===== src/rtl/step_controller.sv =====
// Debounced single-step / run controller that gates the CPU datapath clock enable.
// Define STEP_BREAKPOINT_EN to compile in breakpoint halting (BREAK state, resume mask).
module step_controller #(
  parameter int DEBOUNCE_CYCLES = 100000
) (
  input  logic i_oszClk,
  input  logic i_btnReset,
  input  logic i_btnStep,
  input  logic i_swInstrNCycle,
  input  logic i_swStepNRun,
  input  logic i_swEnableBreakpoint,
  input  logic i_instrDone,
  input  logic i_breakpointHit,
  output logic o_cpuClkEn,
  output logic o_halted,
  output logic o_breakActive
);
  localparam int CW = $clog2(DEBOUNCE_CYCLES);
  localparam logic [CW-1:0] CNT_LAST = CW'(DEBOUNCE_CYCLES - 1);

  typedef enum logic [2:0] {IDLE, STEP_CYC, STEP_INS, RUN, BREAK} stateT;

  logic [1:0] btnSync, instrSync, stepSync, syncVld;
  logic btnS, instrS, stepS;

  // syncVld marks when the synchronizer outputs reflect real inputs rather than reset zeros
  always_ff @(posedge i_oszClk) begin
    if (i_btnReset) begin
      btnSync   <= '0;
      instrSync <= '0;
      stepSync  <= '0;
      syncVld   <= '0;
    end else begin
      btnSync   <= {btnSync[0], i_btnStep};
      instrSync <= {instrSync[0], i_swInstrNCycle};
      stepSync  <= {stepSync[0], i_swStepNRun};
      syncVld   <= {syncVld[0], 1'b1};
    end
  end

  assign btnS   = btnSync[1];
  assign instrS = instrSync[1];
  assign stepS  = stepSync[1];

  logic [CW-1:0] dbCnt;
  logic dbLevel, armed, pressPulse;

  // armed stays low until the button is seen released, so a button held through reset is ignored
  always_ff @(posedge i_oszClk) begin
    if (i_btnReset) begin
      dbCnt      <= '0;
      dbLevel    <= 1'b0;
      armed      <= 1'b0;
      pressPulse <= 1'b0;
    end else begin
      pressPulse <= 1'b0;
      if (btnS == dbLevel) begin
        dbCnt <= '0;
      end else if (dbCnt == CNT_LAST) begin
        dbCnt      <= '0;
        dbLevel    <= ~dbLevel;
        pressPulse <= ~dbLevel & armed;
      end else begin
        dbCnt <= dbCnt + CW'(1);
      end
      if (syncVld[1] && !btnS && !dbLevel) armed <= 1'b1;
    end
  end

  logic bpTake;

`ifdef STEP_BREAKPOINT_EN
  logic [1:0] bpEnSync;
  logic bpMask;

  always_ff @(posedge i_oszClk) begin
    if (i_btnReset) bpEnSync <= '0;
    else            bpEnSync <= {bpEnSync[0], i_swEnableBreakpoint};
  end

  assign bpTake = bpEnSync[1] && i_breakpointHit && i_instrDone && !bpMask;
`else
  logic unusedBp;
  assign unusedBp = i_swEnableBreakpoint ^ i_breakpointHit;
  assign bpTake   = 1'b0;
`endif

  stateT state, nextState;

  always_comb begin
    nextState = state;
    unique case (state)
      IDLE: begin
        if (syncVld[1]) begin
          if (!stepS)          nextState = RUN;
          else if (pressPulse) nextState = instrS ? STEP_INS : STEP_CYC;
        end
      end
      STEP_CYC: nextState = IDLE;
      STEP_INS: if (i_instrDone) nextState = IDLE;
      RUN: begin
        // leaving run in instruction mode finishes the current instruction first
        if (stepS) begin
          if (!instrS || i_instrDone) nextState = IDLE;
          else                        nextState = STEP_INS;
        end else if (bpTake) begin
          nextState = BREAK;
        end
      end
`ifdef STEP_BREAKPOINT_EN
      BREAK: begin
        if (stepS)           nextState = IDLE;
        else if (pressPulse) nextState = RUN;
      end
`endif
      default: nextState = IDLE;
    endcase
  end

  always_ff @(posedge i_oszClk) begin
    if (i_btnReset) begin
      state      <= IDLE;
      o_cpuClkEn <= 1'b0;
      o_halted   <= 1'b1;
    end else begin
      state      <= nextState;
      o_cpuClkEn <= nextState inside {STEP_CYC, STEP_INS, RUN};
      o_halted   <= nextState inside {IDLE, BREAK};
    end
  end

`ifdef STEP_BREAKPOINT_EN
  // mask lets the resumed instruction retire without re-triggering the same breakpoint
  always_ff @(posedge i_oszClk) begin
    if (i_btnReset) begin
      bpMask        <= 1'b0;
      o_breakActive <= 1'b0;
    end else begin
      o_breakActive <= (nextState == BREAK);
      if (state == BREAK && nextState == RUN) bpMask <= 1'b1;
      else if (o_cpuClkEn && i_instrDone)     bpMask <= 1'b0;
    end
  end
`else
  assign o_breakActive = 1'b0;
`endif

endmodule


===== config.mk =====
export PLATFORM = ihp-sg13g2
export DESIGN_NAME = step_controller
export DESIGN_NICKNAME = d
export VERILOG_FILES = /design/src/rtl/step_controller.sv
export SDC_FILE = /design/constraint.sdc
export NUM_CORES = 1
export LEC_CHECK = 0
export BUFFER_PORTS_ARGS = -buffer_cell sg13g2_buf_2
export CAP_MARGIN = 10
export CORE_UTILIZATION = 60
export CTS_CLUSTER_SIZE = 6
export DETAILED_ROUTE_END_ITERATION = 16
export PLACE_DENSITY = 0.88
export SYNTH_ARGS = -nofsm -noshare
export SYNTH_HDL_FRONTEND = slang
export SYNTH_SLANG_ARGS = --single-unit

===== constraint.sdc =====
create_clock -name i_oszClk -period 2.42 [get_ports i_oszClk]
set_input_delay 0.121 -clock i_oszClk [delete_from_list [all_inputs] [get_ports i_oszClk]]
set_output_delay 0.121 -clock i_oszClk [all_outputs]
set_load 0.1 [all_outputs]

# After elaboration in Yosys (flattened, before gate mapping)
# Cells that the tools add are included.
dict set report word_totals {
  reg_bits 33
  in_bits 8
  out_inout_bits 3
  wordCells 47
}
dict set report op_classes {
  addsub 1
  n_eq_ne 8
  n_mux 9
  bitwise_logic 4
  n_reduce_logical 13
}
# operator count
set op_table {}
lappend op_table {{$add 17x1->17 const B} 1}
lappend op_table {{$eq 17x17->1 const B} 1}
lappend op_table {{$mux 3} 5}
lappend op_table {{$eq 3x2->1 const B} 4}
lappend op_table {{$pmux 3 s3} 1}
lappend op_table {{$logic_not 3->1} 2}
lappend op_table {{$reduce_or 3->1} 2}
lappend op_table {{$mux 2} 2}
lappend op_table {{$eq 3x1->1 const B} 1}
lappend op_table {{$eq 3x3->1 const B} 1}
lappend op_table {{$logic_not 1->1} 3}
lappend op_table {{$not 1->1} 3}
lappend op_table {{$reduce_bool 3->1} 1}
lappend op_table {{$logic_and 1x1->1} 2}
lappend op_table {{$reduce_and 2->1} 1}
lappend op_table {{$reduce_bool 2->1} 1}
lappend op_table {{$and 1x1->1} 1}
lappend op_table {{$eq 1x1->1} 1}
lappend op_table {{$logic_or 1x1->1} 1}
lappend op_table {{$mux 1} 1}

# Logic depth before layout (Yosys ltp)
# Gate-level depths: netlist of the first run.
dict set report depth {
  word_depth 7
  ltp_mapped 5
}

# Worst setup path before layout of the first run
# No wires, ideal clock.
dict set report synth_timing {
  kind {reg2reg}
  startpoint {register dbCnt[1]}
  endpoint {register dbCnt[15]}
  setup_ns 0.120
  t_arrival_ns 0.941
  path_slack_ns 1.359
  path_stages_with_launch 6
  path_buffers 1
  path_cell_list {dfrbpq_1 > and4_2 > nand4_1 > o21ai_1 > buf_8 > nor2_1}
}
dict set report synth_between {
  elab_chain_cells 2
  word_cells_on_any_way 3
}
# element line_no
set synth_rtl {}
lappend synth_rtl {{start: declaration} 45} ;# logic [CW-1:0] dbCnt;
lappend synth_rtl {{start signal: assignment} 64} ;# dbCnt <= dbCnt + CW'(1);
lappend synth_rtl {{parallel branches: the longest is 2 deep, another holds $add 17x1->17} --}
# Parallel ways; which one is timed is not known.
# A chain may end at the register's enable or synchronous reset.

# Worst setup path after layout of the first run
dict set report layout_timing {
  startpoint {register dbCnt[2]}
  endpoint {register dbCnt[11]}
}
# The elaborated chain is that of the path after synthesis.

==> impl_metrics.json, run 1 <==
{
  "critPathKind": "flop to flop",
  "post_synth_and_or_nand_nor_area_fraction_pct": 25.5,
  "drv_fanout": 0,
  "core_mm2": 0.00426,
  "cp_data_required_time_ps": 2540,
  "place_ws_ps": 1020,
  "fmax_mhz": 706,
  "leakage_nw": 87.2,
  "synth-compound-area-share_pct": 2.70,
  "ys_warn_count": 1,
  "muxShareOfSynthArea_pct": 0.676,
  "clock-sinks": 32,
  "dpl_cell_area_mm2": 0.00294,
  "clock-root-buffer": "buf_2",
  "fin_nets": 206,
  "grtUsageTotal_pct": 5.53,
  "finalClockSkew_ps": 9.41,
  "diodes": 0,
  "clk_latency_ps": 230,
  "overflow": 0,
  "io_buffer_count": 7,
  "post-route-util_pct": 71.7,
  "clockPowerShare_pct": 19.3,
  "crit_fanout": 8,
  "cp_num_buf_inv": 1,
  "setup_viol": 0,
  "r2r-end": "dbCnt[11]",
  "ys_ff_latch": 32,
  "netlist_instances": 149,
  "ios": 11,
  "die_x_um": 102,
  "nWellTaps": 0,
  "wl_metal4_um": 272,
  "hold_class": "input port to flop",
  "p_per_area_mw_per_mm2": 309,
  "dp.cells": 185,
  "setup_tns_ps": 0,
  "holdCritStartpoint": "i_swStepNRun",
  "critPathTopFamily": "simple AND/OR/NAND/NOR gates",
  "grt_pass1_vias": 1093,
  "power_switching_w": 0.000138,
  "min_delay_path_depth": 2,
  "end_kind": "flop",
  "drcViolationCount": 0,
  "irDropWorstVdd_mv": 1.81,
  "drv_cap": 0,
  "synth_area_mm2": 0.00269,
  "rsz0062_at_grt": "false",
  "timing_hold_violations_final": 0,
  "wl_metal3_um": 1350,
  "synth-xor-area-share_pct": 8.65,
  "drt_iter0_markers": 94,
  "num_rows": 17,
  "cts_buffers": 9,
  "clk_pin_slew_worst_paths_ps": 50,
  "fillers": 192,
  "min_period_ps": 1420,
  "timing.critical_path.cells": "and4_2, nand4_1, o21ai_1, buf_1, nor2_1",
  "syn_to_final_growth_pct": 13.7,
  "min_to": "stepSync[0]",
  "seqPwrFrac_pct": 76.8,
  "crit_arrival_ps": 1530,
  "viasPerCell": 5.57,
  "status": "complete, no violations",
  "die_area_mm2": 0.0104,
  "switching_share_pct": 14.6,
  "floorplan.initialDensity_pct": 63.1,
  "dr.pass1.iters": 5,
  "p_comb_share_pct": 3.8,
  "start_kind": "flop",
  "rr_startpoint": "dbCnt[2]",
  "wl_um": 3660,
  "crit_path_max_incr_delay_ps": 390,
  "routedWlPerCell_um": 18.7,
  "syn_avg_cell_area_um2": 18.0,
  "gp_congestion": 0.462,
  "final_cell_area_mm2": 0.00305,
  "die_h_um": 102,
  "vias": 1092,
  "fin_crit_sh_pct": 58.5,
  "worst_pin_slew_ps": 423,
  "ant_nets": 0,
  "slowest_stage": "o21ai_1",
  "grt_pass1_wl_um": 6140,
  "fin_ws_ps": 1000,
  "slew_violations": 0,
  "synth_cell_type_count": 23,
  "rrSetupSlack_ps": 1000,
  "synth_seq_area_share_pct": 58.4,
  "wirelength_metal2_um": 2030,
  "grt_max_degree": 9,
  "htreeDepth": 3,
  "cts_tree": "built",
  "layout-drive-gt1-share_pct": 8.67,
  "rr_worst_depth": 5,
  "cts_buffer_depth": 2,
  "slew_headroom_pct": 83.1,
  "fin_cells": 196,
  "antenna_found_initial": 0,
  "p_int_w": 0.000807,
  "synth_comb_area_leader": "simple AND/OR/NAND/NOR gates"
}
synthesized netlist by cell type:
cell | instances | area (µm²)
dfrbpq_1 | 32 | 1570
nor2_1 | 25 | 181
xnor2_1 | 13 | 189
nor2b_1 | 12 | 109
nor4_1 | 8 | 87.1
inv_1 | 7 | 38.1
nand2_1 | 7 | 50.8
and2_1 | 6 | 54.4
nand3_1 | 6 | 54.4
nand4_1 | 6 | 65.3
nor3_1 | 5 | 45.4
o21ai_1 | 5 | 45.4
a21oi_1 | 3 | 27.2
xor2_1 | 3 | 43.5
buf_1 | 2 | 14.5
buf_2 | 2 | 18.1
and4_2 | 1 | 16.3
buf_8 | 1 | 23.6
mux2_1 | 1 | 18.1
nand2b_1 | 1 | 9.07
nand3b_1 | 1 | 12.7
tiehi | 1 | 7.26
tielo | 1 | 7.26
layout make-up:
class,instances,area [µm²],area share (%)
Sequential cell,32,1570,51.3
Multi-Input combinational cell,103,1010,33.0
Tie cell,33,240,7.84
Timing Repair Buffer,12,118,3.86
Clock buffer,9,81.6,2.67
Inverter,7,38.1,1.25
cells in the final DEF (no fill, tap or decap), types with 2 or more instances in the layout:
cell type,Yosys,layout
nor4_1,8,8
buf_2,2,16
dlygate4sd3_1,0,2
a21oi_1,3,3
and2_1,6,6
tiehi,1,32
xor2_1,3,3
inv_1,7,7
nor2b_1,12,12
nor2_1,25,25
nor3_1,5,5
nand4_1,6,6
nand2_1,7,7
xnor2_1,13,13
buf_1,2,3
nand3_1,6,6
dfrbpq_1,32,32
o21ai_1,5,5
power by group through the flow:
stage	logic [W]	clock network, W	registers [W]
detailed placement	0.0000335	0	0.000736
finish	0.0000363	0.000183	0.000726
floorplan	0.0000204	0	0.000742
CTS	0.0000335	0.000189	0.000725
global placement	0.0000322	0	0.000735
global route	0.0000402	0.000213	0.000725
state kept, by name, summed over array words and instances (netlist names), 2 cells and up:
register / flops
syncVld: 2
dbCnt: 17
instrSync: 2
stepSync: 2
btnSync: 2
state: 2
logic make-up after synthesis:
kind of cell	count (synthesis)
AOI/OAI and AO/OA	8
xor gates and xnor gates	16
buffers and inverters	12
DFF	32
muxes	1
other	2
and+or+nand+nor	78
per-layer routing:
layer	global-route usage (%)	part of all wire, %	up-vias
Metal4	0.607	7.4	0
Metal5	0	0	-
Metal3	7.54	37	41
Metal2	15.1	56	469
Metal1	-	-	582
worst reg2reg max path, delay by kind of cell, from the launching register on:
| kind | cells | stage delay, ps |
|---|---|---|
| buffers and inverters | 1 | 230 |
| DFF | 1 | 230 |
| AOI/OAI and AO/OA | 1 | 390 |
| and+or+nand+nor | 3 | 450 |
through the flow:
stage	hold slack (ps)	total power [W]
final	41.3	0.000945
after global routing	10.8	0.000977
after CTS	27.7	0.000948
after detailed placement	248	0.000769
after global placement	248	0.000768
after floorplan	211	0.000762
timing repair:
| action | CTS | global route |
|---|---|---|
| setup buffers | 0 | 0 |
| hold buffers | 0 | 2 |
| gates resized for setup | 0 | 0 |
| endpoints found under the hold margin | 0 | 2 |
how the worst max path moves through the flow:
stage,from,end,slack [ps],depth (start not counted)
6_report,dbCnt[2],dbCnt[11],1000,5
5_1_grt,dbCnt[0],dbCnt[11],840,5
4_1_cts,dbCnt[5],dbCnt[16],1000,4
3_5_place_dp,dbCnt[5],dbCnt[16],1020,4
3_3_place_gp,dbCnt[0],dbCnt[9],1070,5
2_1_floorplan,dbCnt[1],dbCnt[15],1360,5
(Power assumes the default switching activity.)
==> inputs of run 2 (changes only) <==
--- a/config.mk
+++ b/config.mk
@@ -7,10 +7,11 @@
 export LEC_CHECK = 0
 export BUFFER_PORTS_ARGS = -buffer_cell sg13g2_buf_2
 export CAP_MARGIN = 10
-export CORE_UTILIZATION = 60
+export CORE_ASPECT_RATIO = 1.25
+export CORE_UTILIZATION = 52
 export CTS_CLUSTER_SIZE = 6
 export DETAILED_ROUTE_END_ITERATION = 16
-export PLACE_DENSITY = 0.88
+export PLACE_DENSITY = 0.81
 export SYNTH_ARGS = -nofsm -noshare
 export SYNTH_HDL_FRONTEND = slang
 export SYNTH_SLANG_ARGS = --single-unit
==> constraint.sdc (replaced) <==
create_clock -name i_oszClk -period 1.2 [get_ports i_oszClk]
set_input_delay 0.06 -clock i_oszClk [delete_from_list [all_inputs] [get_ports i_oszClk]]
set_output_delay 0.06 -clock i_oszClk [all_outputs]
set_load 0.1 [all_outputs]
==> run 2 against run 1 <==
Against the previous run: die area increased by 10%; via count decreased by 1.7%; register-to-register slack got worse by 920 ps; largest power group unchanged; hold slack improved by 140 ps; maximum frequency increased by 27%; non-clock buffer count increased by 7; setup slack got worse by 920 ps; utilization decreased by 5.8 points; power increased by 120%.
==> impl_metrics.json, run 2 (synthesized netlist as in run 1, its figures left out) <==
{
  "core_mm2": 0.00483,
  "io_buffer_count": 7,
  "layout-drive-gt1-share_pct": 9.36,
  "irDropWorstVdd_mv": 3.98,
  "syn_to_final_growth_pct": 18.4,
  "min_period_ps": 1120,
  "holdCritStartpoint": "i_instrDone",
  "grt_pass1_vias": 1079,
  "layout_common_cells": "32 x tiehi, 31 x dfrbpq_1, 25 x nor2_1",
  "largest_reg_flops": 17,
  "die_h_um": 115,
  "routedWlPerCell_um": 17.7,
  "clock-root-buffer": "buf_4",
  "drcViolationCount": 0,
  "worst_pin_slew_ps": 341,
  "die_area_mm2": 0.0115,
  "htreeDepth": 3,
  "r2r-end": "dbCnt[13]",
  "critPathTopFamily": "simple AND/OR/NAND/NOR gates",
  "rr_startpoint": "dbCnt[0]",
  "dr.pass1.iters": 4,
  "crit_fanout": 8,
  "rsz0062_at_grt": "true",
  "ios": 11,
  "cts_buffers": 9,
  "gp_congestion": 0.446,
  "overflow": 0,
  "vias": 1073,
  "status": "complete, no violations",
  "cp_data_required_time_ps": 1300,
  "leakage_nw": 118,
  "viasPerCell": 5.29,
  "startpoint": "dbCnt[0]",
  "start_kind": "flop",
  "hold_class": "input port to flop",
  "register_area_mm2": 0.00157,
  "clock-sinks": 32,
  "wl_metal3_um": 1290,
  "multi_input_area_mm2": 0.00101,
  "grt_max_degree": 9,
  "antenna_found_initial": 0,
  "ant_nets": 0,
  "critPathKind": "flop to flop",
  "wl_metal4_um": 144,
  "slew_violations": 0,
  "crit_arrival_ps": 1220,
  "clk_pin_slew_worst_paths_ps": 40,
  "diodes": 0,
  "nWellTaps": 0,
  "num_rows": 20,
  "min_to": "o_cpuClkEn",
  "cp_num_buf_inv": 1,
  "fin_nets": 213,
  "floorplan.initialDensity_pct": 55.6,
  "clk_latency_ps": 220,
  "setup_viol": 0,
  "finalClockSkew_ps": 2.18,
  "rrSetupSlack_ps": 80,
  "cts_buffer_depth": 2,
  "slew_headroom_pct": 86.4,
  "drv_fanout": 0,
  "p_per_area_mw_per_mm2": 645,
  "timing_hold_violations_final": 0,
  "cts_tree": "built",
  "wl_um": 3600,
  "hold_ws_ps": 179,
  "timing.critical_path.cells": "nand4_1, buf_1, nor4_1, xnor2_1, nor2_1",
  "crit_path_max_incr_delay_ps": 240,
  "fmax_mhz": 894,
  "rr_worst_depth": 5,
  "grt_pass1_wl_um": 6200,
  "die_x_um": 99.3,
  "regMostFlops": "dbCnt",
  "fin_crit_sh_pct": 93.2,
  "min_delay_path_depth": 4,
  "grtUsageTotal_pct": 5.11,
  "cts_setup_buffers": 0,
  "wirelength_metal2_um": 2170,
  "drv_cap": 0,
  "drt_iter0_markers": 55,
  "slowest_stage": "dfrbpq_1",
  "end_kind": "flop",
  "fillers": 232,
  "final_cell_area_mm2": 0.00318,
  "dp_hpwl_um": 2730,
  "layout.cells.most_common": "tiehi",
  "dpl_cell_area_mm2": 0.00298
}
run 2: worst max path at each step:
stage,end,slack [ps],depth (start not counted)
6_report,dbCnt[13],80,5
5_1_grt,dbCnt[16],-30,5
4_1_cts,dbCnt[2],40,5
3_5_place_dp,dbCnt[2],50,5
3_3_place_gp,dbCnt[3],90,5
2_1_floorplan,dbCnt[15],140,5
run 2: power by group:
group	switching, W	internal [W]
logic	0.0000504	0.0000279
registers	0.00000658	0.00146
clock network	0.000230	0.000273
run 2: cell type report:
| type | instances | share of cell area, % |
|---|---|---|
| clock buffer | 9 | 4.11 |
| inverter | 7 | 1.20 |
| multi-input combinational | 103 | 31.7 |
| sequential | 32 | 49.3 |
| tie | 33 | 7.53 |
| timing repair buffer | 19 | 6.10 |
run 2: repair_timing:
action | 4_1_cts | 5_1_grt
hold buffers | 4 | 0
endpoints found under the setup margin | 0 | 11
endpoints found under the hold margin | 5 | 0
resized for setup | 0 | 3
run 2: metrics by stage:
step                      TNS [ps]  instances  power [W]  setup slack [ps]  utilization, %
final                            0        203    0.00205              82.0            65.9
after global placement           0        190    0.00155              86.5            61.7
after CTS                        0        203    0.00207              35.1            65.7
after detailed placement         0        190    0.00155              47.9            61.7
after floorplan                  0        180    0.00154               139               -
after global routing         -55.4        203    0.00212             -34.5            65.9
run 2: worst reg2reg max path, stage delays in order (launching register included):
cell,delay [ps]
dfrbpq_1,240
nand4_1,180
buf_1,190
nor4_1,210
xnor2_1,130
nor2_1,50
run 2: routing by layer:
| layer | track usage [%] | share of wire [%] | vias up |
|---|---|---|---|
| Metal5 | 0 | 0 | - |
| Metal4 | 0.122 | 4.0 | 0 |
| Metal3 | 6.54 | 36 | 30 |
| Metal2 | 14.5 | 60 | 445 |
| Metal1 | - | - | 598 |
==> inputs of run 3 (changes only) <==
--- a/config.mk
+++ b/config.mk
@@ -8,10 +8,11 @@
 export BUFFER_PORTS_ARGS = -buffer_cell sg13g2_buf_2
 export CAP_MARGIN = 10
 export CORE_ASPECT_RATIO = 1.25
-export CORE_UTILIZATION = 52
+export CORE_UTILIZATION = 30
 export CTS_CLUSTER_SIZE = 6
 export DETAILED_ROUTE_END_ITERATION = 16
-export PLACE_DENSITY = 0.81
+export PLACE_DENSITY = 0.53
+export RECOVER_POWER = 25
 export SYNTH_ARGS = -nofsm -noshare
 export SYNTH_HDL_FRONTEND = slang
 export SYNTH_SLANG_ARGS = --single-unit
==> constraint.sdc (replaced) <==
create_clock -name i_oszClk -period 1.2 [get_ports i_oszClk]
set_input_delay 0.06 -clock i_oszClk [delete_from_list [all_inputs] [get_ports i_oszClk]]
set_output_delay 0.06 -clock i_oszClk [all_outputs]
set_load 0.01 [all_outputs]
==> run 3 against run 2 <==
Against the previous run: critical path depth stayed put; routed wire length is 8.7% lower; flip-flop and latch count stayed put; setup slack better by 34 ps; clock skew is 1.7 ps higher; non-clock buffer count is 2 higher; combinational power is 30% lower; power is 0.73% lower.
==> impl_metrics.json, run 3 (synthesized netlist as in run 1, its figures left out) <==
{
  "dr.pass1.iters": 4,
  "grt_use_metal3_pct": 4.38,
  "layout_common_cells": "32 x dfrbpq_1, 32 x tiehi, 25 x nor2_1",
  "clk_latency_ps": 220,
  "startpoint": "dbCnt[2]",
  "crit_fanout": 8,
  "switching_share_pct": 13.5,
  "grtUsageTotal_pct": 3.24,
  "slew_headroom_pct": 87.5,
  "core_mm2": 0.00857,
  "gp_congestion": 0.449,
  "wl_metal3_um": 1220,
  "grt_pass1_vias": 995,
  "rrSetupSlack_ps": 120,
  "rr_startpoint": "dbCnt[2]",
  "use_metal2_pct": 9.14,
  "setup_tns_ps": 0,
  "r2r-end": "dbCnt[3]",
  "clk_pin_slew_worst_paths_ps": 40,
  "overflow": 0,
  "crit_end": "dbCnt[3]",
  "place_ws_ps": 121,
  "p_comb_share_pct": 2.7,
  "die_h_um": 141,
  "viasPerCell": 4.74,
  "grt_max_degree": 9,
  "finalClockSkew_ps": 3.87,
  "fin_ws_ps": 116,
  "cts.repair.resized": 0,
  "power_switching_w": 0.000274,
  "fin_crit_sh_pct": 90.4,
  "regMostFlops": "dbCnt",
  "layout-drive-gt1-share_pct": 8.29,
  "wl_um": 3290,
  "slew_violations": 0,
  "dp_hpwl_um": 2460,
  "cts_buffer_depth": 2,
  "fillers": 557,
  "dpl_cell_area_mm2": 0.00300,
  "clock-root-buffer": "buf_4",
  "nWellTaps": 0,
  "ant_nets": 0,
  "hold_ws_ps": 54.9,
  "clockPowerShare_pct": 25.2,
  "final_cell_area_mm2": 0.00318,
  "grt_use_metal4_pct": 0,
  "rr_worst_depth": 5,
  "syn_to_final_growth_pct": 18.3,
  "antenna_found_initial": 0,
  "wirelength_metal2_um": 2040,
  "start_kind": "flop",
  "p_int_w": 0.00176,
  "htreeDepth": 3,
  "floorplan.initialDensity_pct": 31.3,
  "total_power_w": 0.00204,
  "wl_metal4_um": 20,
  "largest_reg_flops": 17,
  "end_kind": "flop",
  "timing_hold_violations_final": 0,
  "worst_pin_slew_ps": 314,
  "clock-sinks": 32,
  "rsz0062_at_grt": "false",
  "cp_data_required_time_ps": 1310,
  "diodes": 0,
  "drt_iter0_markers": 46,
  "fmax_mhz": 922,
  "critPathKind": "flop to flop",
  "die_x_um": 120,
  "drv_cap": 0,
  "grt_pass1_wl_um": 5670,
  "cts_buffers": 9,
  "fin_nets": 215,
  "seqPwrFrac_pct": 72.1,
  "slowest_stage": "and4_2",
  "io_buffer_count": 7,
  "crit_path_max_incr_delay_ps": 230,
  "setup_viol": 0,
  "die_area_mm2": 0.0168,
  "min_period_ps": 1080,
  "vias": 972,
  "busiest_layer": "Metal2",
  "cts_setup_buffers": 0,
  "ios": 11,
  "cts_tree": "built",
  "leakage_nw": 344,
  "timing.critical_path.cells": "and4_2, nand4_1, o21ai_1, buf_2, nor2_1",
  "irDropWorstVdd_mv": 3.31,
  "status": "complete, no violations",
  "p_per_area_mw_per_mm2": 641,
  "num_rows": 27,
  "routedWlPerCell_um": 16.0,
  "hold_class": "input port to flop",
  "drcViolationCount": 0,
  "drv_fanout": 0,
  "crit_arrival_ps": 1190
}
==> run 3: changes by cell type in the layout (fill, tap and decap cells not counted) <==
cell           delta
buf_1             +4
dfrbpq_2          -1
dlygate4sd3_1     -1
dfrbpq_1          +1
buf_4             -1
==> run 3: metal layers <==
layer,up-vias,share of wire [%]
Metal3,4,37
Metal5,-,0
Metal2,370,62
Metal1,598,-
Metal4,0,0.61
==> run 3: worst min path at each step <==
stage               startpoint            to  slack (ps)  cells past startpoint
3_5_place_dp         i_btnStep    btnSync[0]         210                      2
5_1_grt             i_btnReset   stepSync[1]          70                      2
3_3_place_gp   i_swInstrNCycle  instrSync[0]         210                      2
4_1_cts             i_btnReset   stepSync[1]           5                      2
6_report            i_btnReset   stepSync[1]          50                      2
2_1_floorplan        i_btnStep    btnSync[0]         150                      1
==> run 3: through the flow <==
step	util, %	std cells
6_report	37.1	205
5_1_grt	37.1	205
4_1_cts	37.1	205
3_5_place_dp	35.0	193
3_3_place_gp	35.0	193
2_1_floorplan	-	180
==> run 3: cell type report <==
cell class,instances,area (µm²),share of cell area [%]
sequential,32,1570,49.3
multi-input combinational,103,1010,31.8
tie,33,240,7.54
timing repair buffer,21,192,6.05
clock buffer,9,131,4.11
inverter,7,38.1,1.20
==> run 3: timing repair <==
| action | in CTS | in global routing |
|---|---|---|
| hold endpoints to repair | 3 | 0 |
| hold buffers | 3 | 0 |
| setup endpoints to repair | 0 | 0 |
==> run 3: power groups by stage <==
| stage | clock network [W] | registers (W) | logic (W) |
|---|---|---|---|
| global placement | 0 | 0.00148 | 0.0000494 |
| CTS | 0.000534 | 0.00147 | 0.0000556 |
| finish | 0.000513 | 0.00147 | 0.0000551 |
| floorplan | 0 | 0.00148 | 0.0000358 |
| global route | 0.000587 | 0.00147 | 0.0000641 |
| detailed placement | 0 | 0.00148 | 0.0000496 |
==> run 3: critical path, delay by kind of cell, from the launching register on <==
kind            cells  cell delay, ps
simple gates        3             430
flops               1             220
compound gates      1             170
buf+inv             1             160
